**config.mk**
```make
export PLATFORM = asap7
export DESIGN_NAME = practise_sim
export DESIGN_NICKNAME = d
export VERILOG_FILES = /design/src/rtl/practise_sim.sv
export SDC_FILE = /design/constraint.sdc
export NUM_CORES = 1
export LEC_CHECK = 0
export BUFFER_PORTS_ARGS = -buffer_cell BUFx2_ASAP7_75t_R
export CORE_AREA = 1 1 5.1 5.3
export CORNER = TC
export DETAILED_ROUTE_END_ITERATION = 10
export DIE_AREA = 0 0 6.1 6.3
export SLEW_MARGIN = 20
export SYNTH_ARGS = -nofsm -noshare
export SYNTH_HDL_FRONTEND = slang
export SYNTH_SLANG_ARGS = --single-unit
```
**constraint.sdc**
```tcl
# times in ps, capacitances in fF
create_clock -name clk -period 220 [get_ports clk]
set_clock_uncertainty 5 [all_clocks]
set_input_delay 44 -clock clk [delete_from_list [all_inputs] [get_ports clk]]
set_output_delay 44 -clock clk [all_outputs]
set_load 2 [all_outputs]
```
**src/rtl/practise_sim.sv**
```systemverilog
// Serial bit-pattern detector: pulses y one cycle after the last PATTERN_LEN
// sampled bits of x equal PATTERN (earliest bit at the MSB, overlaps allowed).
module practise_sim #(
   parameter int                     PATTERN_LEN = 4,
   parameter logic [PATTERN_LEN-1:0] PATTERN     = 4'b0101
) (
   input  logic clk,
   input  logic reset,
   input  logic x,
   output logic y
);

   localparam int FW = $clog2(PATTERN_LEN + 1);
   localparam logic [FW-1:0] FULL = FW'(PATTERN_LEN);

   logic [PATTERN_LEN-1:0] hist, hist_nxt;
   logic [FW-1:0]          fill, fill_nxt;
   logic                   hit_nxt;

   generate
      if (PATTERN_LEN == 1) begin : g_one
         assign hist_nxt = x;
      end else begin : g_many
         assign hist_nxt = {hist[PATTERN_LEN-2:0], x};
      end
   endgenerate

   // fill gates the compare so zero-initialised history never matches
   assign fill_nxt = (fill == FULL) ? fill : fill + FW'(1);
   assign hit_nxt  = (hist_nxt == PATTERN) && (fill_nxt == FULL);

   always_ff @(posedge clk) begin
      if (reset) begin
         hist <= '0;
         fill <= '0;
         y    <= 1'b0;
      end else begin
         hist <= hist_nxt;
         fill <= fill_nxt;
         y    <= hit_nxt;
      end
   end

endmodule

```
# Word-level counts from Yosys, hierarchy flattened
# Index checks and enable logic that the tools add are counted.
[classes]
n_addsub = 1
n_mul = 0
n_div = 0
order_cmp = 0
n_eq_ne = 3
shifts = 0
n_mux = 1
n_bitwise = 0
reduce_logical = 1
[ops]
columns = ["operator", "n"]
rows = [
  ["3-bit equality test (second input constant)", 2],
  ["4-bit by 3-bit equality test with 1-bit output (second input constant)", 1],
  ["3-bit by 1-bit adder with 3-bit output (second input constant)", 1],
  ["3-bit 2-to-1 mux", 1],
  ["1-bit logical AND", 1],
]
[totals]
regBits = 7
latchBits = 0
ramBits = 0
romBits = 0
out_inout_bits = 1
elab_cells = 9
mem_count = 0

# Depth between registers and ports, before layout
# Gate-level depths: netlist of the first run.
[depth]
word_depth = 4
mapped_depth = 3
ltp_nobuf = 3

# Least setup slack after synthesis of the first run
# OpenSTA, ideal clock, no wires.
[synth_timing]
kind = "flip-flop to flip-flop"
from = "register fill[1]"
to = "register y"
setup_time_ps = 20.1
t_arrival_ps = 127.9
path_slack_ps = 67.0
stages_incl_launch_ff = 4
path_buffers = 0
cell_sequence = "DFFHQNx1 > NOR2x1 > AND2x2 > OA211x2"
[synth_via]
elab_chain_cells = 4
[synth_rtl]
columns = ["item", "line", "text"]
rows = [
  ["from (decl)", "17", "logic [FW-1:0] fill, fill_nxt;"],
  ["from (signal assigned)", "39", "fill <= fill_nxt;"],
  ["3-bit by 1-bit adder with 3-bit output / 3-bit equality test (equally long branches)", "29", "assign fill_nxt = (fill == FULL) ? fill : fill + FW'(1);"],
  ["3-bit 2-to-1 mux (*)", "29", ""],
  ["3-bit equality test (*)", "30", "assign hit_nxt = (hist_nxt == PATTERN) && (fill_nxt == FULL);"],
  ["1-bit logical AND (*)", "30", ""],
  ["to (signal assigned)", "40", "y <= hit_nxt;"],
  ["to (decl)", "10", "output logic y"],
]
# Every way passes the cells marked *; elsewhere a longest branch is shown, timed or not.
# A chain may end at the register's enable or synchronous reset.

# Worst setup path in the final report of the first run
[layout_timing]
from = "register y"
to = "output y"
# No word-level cell between the ends.

==> impl_metrics.env, run 1 <==
export IMPL_status="completed"
export IMPL_cts_tree="done"
export IMPL_synth_most_common_cell="DFFHQNx1"
export IMPL_multi_input_area_um2=1.34
export IMPL_async_flop_share=0
export IMPL_ir_drop_v=0.00212
export IMPL_powerDensity_mw_per_mm2=16700
export IMPL_report_final_slew_viol_count=0
export IMPL_port_buffers=3
export IMPL_final_layout_size_suffix_gt1_frac=0.469
export IMPL_ff2ff_path_depth=3
export IMPL_rsz0062_at_grt="false"
export IMPL_hold_end="hist[1]$_SDFF_PP0_"
export IMPL_die_h_um=6.30
export IMPL_synth_cell_area_um2=3.63
export IMPL_io_pins=4
export IMPL_critPathLaunchType="flip-flop"
export IMPL_crit_chain="INVx1 > BUFx2"
export IMPL_drc=0
export IMPL_drtPass1Iterations=2
export IMPL_holdCritStartpoint="reset"
export IMPL_vias_per_cell=3.26
export IMPL_clk_path_buf_depth=2
export IMPL_ant_nets=0
export IMPL_numPlacedInstances=58
export IMPL_nets=36
export IMPL_hold_buffers=0
export IMPL_grt_max_degree=5
export IMPL_worstHoldPathCells=2
export IMPL_antenna_cells=0
export IMPL_ctsHtreeMaxLevel=1
export IMPL_synth_top_cell_area_share=0.562
export IMPL_rr_startpoint="fill[1]$_SDFF_PP0_"
export IMPL_drtIter0Drc=3
export IMPL_dieArea_um2=38.4
export IMPL_cp_end_kind="output port"
export IMPL_grtUsageTotal=0.0169
export IMPL_clk_latency_ps=37
export IMPL_synth_fa_ha_area_frac=0
export IMPL_cts_repair_resized=0
export IMPL_cts_buffers=3
export IMPL_min_period_ps=166
export IMPL_synth_compound_area_frac=0.0924
export IMPL_synthTopCellsByArea="DFFHQNx1 56%, NOR2x1 9.6%, OA211x2 6.4%"
export IMPL_clk_pin_slew_ps=15
export IMPL_maxSlewHeadroom=0.865
export IMPL_hold_path_class="input port to flip-flop"
export IMPL_die_x_um=6.10
export IMPL_p_total_w=0.0000837
export IMPL_wirelength_um=42
export IMPL_power_leakage_nw=3.68
export IMPL_finalHoldViolations=0
export IMPL_required_ps=171
export IMPL_cap_violations=0
export IMPL_synth_warnings=1
export IMPL_crit_path_max_incr_delay_ps=50
export IMPL_crit_type="flip-flop to output port"
export IMPL_wl_per_cell_um=0.677
export IMPL_synth_nets=28
export IMPL_grt_pass1_vias=191
export IMPL_avgSynthCellArea_um2=0.145
export IMPL_synth_xor_area_frac=0.0442
export IMPL_dp_slack_ps=62.3
export IMPL_synth_seq_cells=7
export IMPL_syn_inst=25
export IMPL_min_period_over_period=0.755
export IMPL_yosysUniqueCellTypes=10
export IMPL_rows=15
export IMPL_cts_root_buf="BUFx2"
export IMPL_layout_cells_non_filler=62
export IMPL_num_vias=202
export IMPL_ys_seq_area_frac=0.562
export IMPL_synthSimpleGateAreaFrac=0.233
export IMPL_start_util=0.221
export IMPL_ys_top_cells_by_count="7 x DFFHQNx1, 4 x INVx1, 4 x NOR2x1"
export IMPL_synth_top_cell_by_area="DFFHQNx1"
export IMPL_ys_flop_type="DFFHQNx1"
export IMPL_gp_congestion=0.457
export IMPL_setup_ws_ps=54.0
export IMPL_cp_slowest_cell="DFFHQNx1"
export IMPL_clock_sinks=7
export IMPL_setup_tns_ps=0
export IMPL_cts_setup_buffers=0
export IMPL_syn_to_final_growth_pct=38.2
export IMPL_seqCellArea_um2=2.04
export IMPL_fmax_mhz=6020
export IMPL_core_um2=16.4
export IMPL_reg2reg_to="y$_SDFF_PP0_"
export IMPL_tightest_slew_ps=43.3
export IMPL_setup_violations=0
export IMPL_crit_arrival_ps=117
export IMPL_grt_pass1_wl_um=71
export IMPL_synth_comb_area_leader="simple AND/OR/NAND/NOR gates"
export IMPL_grt_ovfl_total=0
export IMPL_fillCellCount=86
export IMPL_r2r_slack_ps=67
export IMPL_critPathMaxFanout=1
## flip-flops by register name, indices dropped and copies added, names as in the netlist
register,flops
fill,3
hist,3
y,1
## metal layers
| metal | GRT usage | wire length (um) |
|---|---|---|
| M2 | 0.0400 | 20 |
| M3 | 0.0179 | 13 |
| M4 | 0.0138 | 4 |
| M5 | 0.0163 | 2 |
| M6 | 0 | 0 |
| M7 | 0 | 0 |
## cells in the final DEF, fill, tap and decap left out, drive strengths merged
master,n
XOR2,1
OA211,2
OA21,1
AND2,3
BUF,7
DFFHQN,7
INV,5
NOR2,4
AND3,2
## worst max-delay path by stage
stage | start | endpoint | cells past startpoint
after floorplan | fill[1]$_SDFF_PP0_ | y$_SDFF_PP0_ | 3
after global placement | fill[1]$_SDFF_PP0_ | y$_SDFF_PP0_ | 3
after detailed placement | fill[1]$_SDFF_PP0_ | y$_SDFF_PP0_ | 3
after CTS | y$_SDFF_PP0_ | y | 2
after global routing | y$_SDFF_PP0_ | y | 2
final | y$_SDFF_PP0_ | y | 2
## kinds of logic after synthesis
family          after synthesis
flops                         7
simple gates                  9
buf+inv                       5
compound gates                3
xor+xnor                      1
## critical path: cells and delay by family (launching register included)
kind,cells,cell delay [ps]
flops,1,50
buf+inv,2,30
## cell type report
class	instances	share of cell area
tap	30	0.174
multi-input combinational	13	0.267
sequential	7	0.407
clock buffer	4	0.0581
inverter	5	0.0494
timing repair buffer	3	0.0436
## stage by stage
stage               hold slack (ps)  instance area, um2   util
finish                         18.0                5.02  0.306
global placement               48.2                4.72  0.288
floorplan                      34.5                3.63      -
CTS                            18.0                5.02  0.306
global route                   18.6                5.02  0.306
detailed placement             48.8                4.72  0.288
## power by group
group	leakage (nW)	internal, W	switching (W)
sequential	1.57	0.0000410	0.00000256
clock	0.273	0.0000183	0.0000138
combinational	1.84	0.00000521	0.00000285
total	3.68	0.0000645	0.0000192
No activity file was read; power rests on OpenSTA's default activity.
==> run 2: changes to the inputs <==
Clock period 220 ps to 150 ps, I/O delays scaled along.
==> run 2 against run 1 <==
The flow now finishes with violations (setup timing). Wire length is 2.4% higher. Register-to-register slack worse by 69 ps. Critical endpoint is now y$_SDFF_PP0_. Combinational power is 59% higher. Worst setup slack worse by 56 ps.
==> impl_metrics.env, run 2 (synthesis results as in run 1) <==
export IMPL_hold_end="hist[2]$_SDFF_PP0_"
export IMPL_crit_type="flip-flop to flip-flop"
export IMPL_final_layout_size_suffix_gt1_frac=0.485
export IMPL_hpwl_um=32.6
export IMPL_grt_pass1_wl_um=81
export IMPL_clk_pin_slew_ps=15
export IMPL_critPathLaunchType="flip-flop"
export IMPL_critPathMaxFanout=4
export IMPL_setup_ws_ps=-1.90
export IMPL_drtPass1Iterations=2
export IMPL_die_x_um=6.10
export IMPL_grtUsageTotal=0.0193
export IMPL_nets=37
export IMPL_p_clk_frac=0.377
export IMPL_clk_latency_ps=37
export IMPL_hold_path_class="input port to flip-flop"
export IMPL_violations="setup timing"
export IMPL_ir_drop_v=0.00399
export IMPL_min_period_over_period=1.01
export IMPL_gp_congestion=0.457
export IMPL_fmax_mhz=6580
export IMPL_reg2reg_to="y$_SDFF_PP0_"
export IMPL_rows=15
export IMPL_fillCellCount=80
export IMPL_dieArea_um2=38.4
export IMPL_min_period_ps=152
export IMPL_setup_violations=1
export IMPL_powerDensity_mw_per_mm2=24000
export IMPL_finalHoldViolations=0
export IMPL_die_h_um=6.30
export IMPL_p_int_w=0.0000953
export IMPL_p_seq_frac=0.518
export IMPL_wirelength_um=43
export IMPL_cts_setup_buffers=0
export IMPL_tightest_slew_ps=42.8
export IMPL_rr_startpoint="fill[1]$_SDFF_PP0_"
export IMPL_layout_commonest_cell="DFFHQNx1"
export IMPL_holdCritStartpoint="reset"
export IMPL_port_buffers=3
export IMPL_vias_per_cell=3.11
export IMPL_final_cell_mix="7 x DFFHQNx1, 6 x BUFx2, 4 x INVx1, 4 x NOR2x1"
export IMPL_status="finished with violations"
export IMPL_p_sw_w=0.0000277
export IMPL_worstHoldPathCells=2
export IMPL_maxSlewHeadroom=0.866
export IMPL_grt_ovfl_total=0
export IMPL_clock_sinks=7
export IMPL_cts_tree="done"
export IMPL_p_comb_frac=0.104
export IMPL_grt_max_degree=5
export IMPL_wl_per_cell_um=0.683
export IMPL_p_sw_frac=0.225
export IMPL_r2r_slack_ps=-2
export IMPL_ctsHtreeMaxLevel=1
export IMPL_power_leakage_nw=3.94
export IMPL_crit_arrival_ps=172
export IMPL_p_total_w=0.000123
export IMPL_ff2ff_path_depth=3
export IMPL_syn_to_final_growth_pct=41.0
export IMPL_required_ps=170
export IMPL_grt_pass1_vias=198
export IMPL_antenna_cells=0
export IMPL_report_final_slew_viol_count=0
export IMPL_core_um2=16.4
export IMPL_top_regs="fill (3), hist (3), y (1)"
export IMPL_ant_nets=0
export IMPL_cp_end_kind="flip-flop"
export IMPL_cts_buffers=3
export IMPL_num_vias=196
export IMPL_cap_violations=0
export IMPL_cts_root_buf="BUFx2"
export IMPL_drc=0
export IMPL_rsz0062_at_grt="true"
export IMPL_clk_path_buf_depth=2
export IMPL_io_pins=4
export IMPL_start_util=0.221
export IMPL_drtIter0Drc=3
export IMPL_whs_ps=3.33
run 2: changes by cell type in the layout (fill, tap and decap cells not counted), sizes merged:
cell and change:
BUF +1
run 2: worst max path at each step:
stage | start | end | depth (start not counted) | slack, ps
finish | fill[1]$_SDFF_PP0_ | y$_SDFF_PP0_ | 3 | -2
global route | y$_SDFF_PP0_ | y | 2 | -6
CTS | fill[1]$_SDFF_PP0_ | y$_SDFF_PP0_ | 3 | -2
detailed placement | fill[1]$_SDFF_PP0_ | y$_SDFF_PP0_ | 3 | -7
global placement | fill[1]$_SDFF_PP0_ | y$_SDFF_PP0_ | 3 | -6
floorplan | fill[1]$_SDFF_PP0_ | y$_SDFF_PP0_ | 3 | -3
run 2: cell type report:
class	count	area, um2	area share
Timing Repair Buffer	4	0.321	0.0627
Clock buffer	4	0.292	0.0570
Inverter	5	0.248	0.0484
Sequential cell	7	2.04	0.399
Multi-Input combinational cell	13	1.34	0.262
Tap cell	30	0.875	0.171
run 2: routing by layer:
| layer | global-route usage | vias up | routed length, um |
|---|---|---|---|
| M3 | 0.0212 | 9 | 14 |
| M2 | 0.0433 | 93 | 19 |
| M1 | - | 92 | - |
| M7 | 0 | - | 0 |
| M5 | 0.00653 | 0 | 0 |
| M4 | 0.0298 | 2 | 7 |
| M6 | 0 | 0 | 0 |
run 2: power by group through the flow:
stage / registers (W) / logic, W / clock network [W]
after floorplan: 0.0000652 / 0.00000985 / 0
after global placement: 0.0000654 / 0.0000128 / 0
after detailed placement: 0.0000654 / 0.0000128 / 0
after CTS: 0.0000637 / 0.0000129 / 0.0000476
after global routing: 0.0000638 / 0.0000135 / 0.0000513
final: 0.0000637 / 0.0000128 / 0.0000464
run 2: worst max-delay path, cell delays in order, from the launching register on:
cell      delay (ps)
DFFHQNx1          64
NOR2x1            21
AND2x2            25
OA211x2           25
run 2: per-stage QoR:
stage	utilization	setup TNS [ps]	setup WS [ps]	instance area, um2	cells
final	0.312	-1.90	-1.90	5.12	63
after global routing	0.312	-11.7	-6.23	5.12	63
after CTS	0.312	-2.78	-2.32	5.12	63
after detailed placement	0.293	-7.89	-6.83	4.81	59
after global placement	0.293	-5.91	-5.91	4.81	59
after floorplan	-	-2.63	-2.63	3.63	25
run 2: repair_timing:
action	4_1_cts	5_1_grt
pin swaps	0	1
hold endpoints to repair	0	0
hold buffers	0	0
gates resized for setup	1	0
endpoints found under the setup margin	2	3
==> run 3: changes to the inputs <==
Settings changed: ABC_AREA set to 1, CTS_BUF_LIST set to BUFx4_ASAP7_75t_R BUFx8_ASAP7_75t_R.
Clock period 150 ps to 190 ps, I/O delays scaled along.
==> run 3 against run 2 <==
The flow now finishes without violations. Wire length shrank 4.7%. Die area is the same. Worst setup slack gained 25 ps. Register-to-register slack gained 44 ps. Global-route usage shrank 0.12 points. Sequential power shrank 22%. Flip-flop and latch count is the same. Combinational power shrank 26%. Clock-buffer cell count is the same. Final cell count grew 6.3%.
==> impl_metrics.env, run 3 <==
export IMPL_layout_commonest_cell="INVx1"
export IMPL_num_vias=222
export IMPL_die_h_um=6.30
export IMPL_grt_pass1_wl_um=79
export IMPL_synth_top_cell_area_share=0.491
export IMPL_final_cell_mix="8 x INVx1, 7 x DFFHQNx1, 5 x NOR2x1"
export IMPL_finalHoldViolations=0
export IMPL_cts_buffers=3
export IMPL_cts_repair_resized=0
export IMPL_top_regs="fill (3), hist (3), y (1)"
export IMPL_power_leakage_nw=3.84
export IMPL_ys_top_cells_by_count="8 x INVx1, 7 x DFFHQNx1, 5 x NOR2x1"
export IMPL_synth_seq_cells=7
export IMPL_avgSynthCellArea_um2=0.139
export IMPL_yosysUniqueCellTypes=11
export IMPL_antenna_cells=0
export IMPL_syn_inst=30
export IMPL_die_x_um=6.10
export IMPL_critPathMaxFanout=1
export IMPL_grtUsageTotal=0.0181
export IMPL_p_int_w=0.0000880
export IMPL_synth_top_cell_by_area="DFFHQNx1"
export IMPL_grt_pass1_vias=226
export IMPL_final_layout_size_suffix_gt1_frac=0.297
export IMPL_synth_warnings=1
export IMPL_p_sw_frac=0.216
export IMPL_core_um2=16.4
export IMPL_p_seq_frac=0.442
export IMPL_layout_cells_non_filler=67
export IMPL_crit_path_max_incr_delay_ps=49
export IMPL_clk_path_buf_depth=2
export IMPL_io_pins=4
export IMPL_synth_cell_area_um2=4.16
export IMPL_nets=41
export IMPL_synth_most_common_cell="INVx1"
export IMPL_rows=15
export IMPL_wirelength_um=41
export IMPL_ys_seq_area_frac=0.491
export IMPL_critPathLaunchType="flip-flop"
export IMPL_cts_tree="done"
export IMPL_cp_end_kind="output port"
export IMPL_min_period_ps=167
export IMPL_wl_per_cell_um=0.612
export IMPL_cp_slowest_cell="DFFHQNx1"
export IMPL_powerDensity_mw_per_mm2=19800
export IMPL_p_total_w=0.000112
export IMPL_synth_nets=33
export IMPL_vias_per_cell=3.31
export IMPL_async_flop_share=0
export IMPL_port_buffers=3
export IMPL_synthTopCellsByArea="DFFHQNx1 49%, NOR2x1 11%, INVx1 8.4%"
export IMPL_rsz0062_at_grt="false"
export IMPL_start_util=0.253
export IMPL_drtIter0Drc=3
export IMPL_tightest_slew_ps=45.3
export IMPL_gp_congestion=0.462
export IMPL_p_clk_frac=0.474
export IMPL_required_ps=147
export IMPL_ant_nets=0
export IMPL_ir_drop_v=0.00284
export IMPL_crit_chain="INVx1 > BUFx2"
export IMPL_drt_m2_wl_um=17
export IMPL_hold_path_class="input port to flip-flop"
export IMPL_drc=0
export IMPL_min_period_over_period=0.880
export IMPL_p_comb_frac=0.085
export IMPL_crit_type="flip-flop to output port"
export IMPL_setup_tns_ps=0
export IMPL_ys_flop_type="DFFHQNx1"
export IMPL_wl_m3_um=15
export IMPL_drtPass1Iterations=3
export IMPL_cap_violations=0
export IMPL_wl_m4_um=3
export IMPL_grt_max_degree=6
export IMPL_grt_ovfl_total=0
export IMPL_syn_to_final_growth_pct=36.2
export IMPL_maxSlewHeadroom=0.858
export IMPL_report_final_slew_viol_count=0
export IMPL_hpwl_um=34.5
export IMPL_r2r_slack_ps=42
export IMPL_status="completed"
export IMPL_crit_arrival_ps=124
export IMPL_setup_violations=0
export IMPL_dieArea_um2=38.4
export IMPL_clk_pin_slew_ps=13
export IMPL_clock_sinks=7
export IMPL_numPlacedInstances=63
export IMPL_clk_latency_ps=45
export IMPL_fmax_mhz=5980
export IMPL_p_sw_w=0.0000243
export IMPL_ctsHtreeMaxLevel=1
export IMPL_cts_setup_buffers=0
export IMPL_hold_buffers=0
export IMPL_cts_root_buf="BUFx4"
run 3: power by group through the flow:
stage	combinational, W	clock [W]	sequential, W
after CTS	0.00000961	0.0000539	0.0000496
final	0.00000952	0.0000532	0.0000496
after global placement	0.00000961	0	0.0000507
after detailed placement	0.00000958	0	0.0000508
after floorplan	0.00000777	0	0.0000505
after global routing	0.0000101	0.0000559	0.0000497
run 3: cell families (layout without fill, tap and decap cells):
family          count (synthesis)  count (layout)  share of synthesized area
compound gates                  3               3                     0.0772
simple gates                   12              12                      0.347
flops                           7               7                      0.491
buf+inv                         8              15                     0.0842
run 3: final cells by class:
type / count / area, um2
flip-flops and latches: 7 / 2.04
repair buffers: 3 / 0.219
well taps: 30 / 0.875
clock buffers: 4 / 0.408
inverters: 8 / 0.350
multi-input cells: 15 / 1.76
fillers: 83 / 10.7
run 3: metal layers:
layer	GRT usage	vias up	share of wire
M1	-	102	-
M2	0.0339	106	0.41
M3	0.0244	11	0.37
M4	0.0115	3	0.073
M5	0.0229	0	0.073
M6	0	0	0
M7	0	-	0
run 3: critical path: cells and delay by family (launching register included):
family	cells	cell delay, ps
DFF	1	49
buffers and inverters	2	30
run 3: worst paths after layout:
check / from / endpoint / depth (start not counted)
hold / removal: reset / fill[2]$_SDFF_PP0_ / 2
setup / recovery: y$_SDFF_PP0_ / y / 2
hold reg to reg: hist[1]$_SDFF_PP0_ / hist[2]$_SDFF_PP0_ / 1
setup reg to reg: fill[0]$_SDFF_PP0_ / y$_SDFF_PP0_ / 4
run 3: metrics by stage:
stage	hold WS [ps]	setup WS (ps)	instance area, um2	utilization
after global placement	51.0	40.6	5.25	0.320
after CTS	7.29	22.1	5.66	0.345
after global routing	8.47	18.1	5.66	0.345
final	7.45	22.8	5.66	0.345
after floorplan	27.7	47.1	4.16	-
after detailed placement	51.2	41.7	5.25	0.320
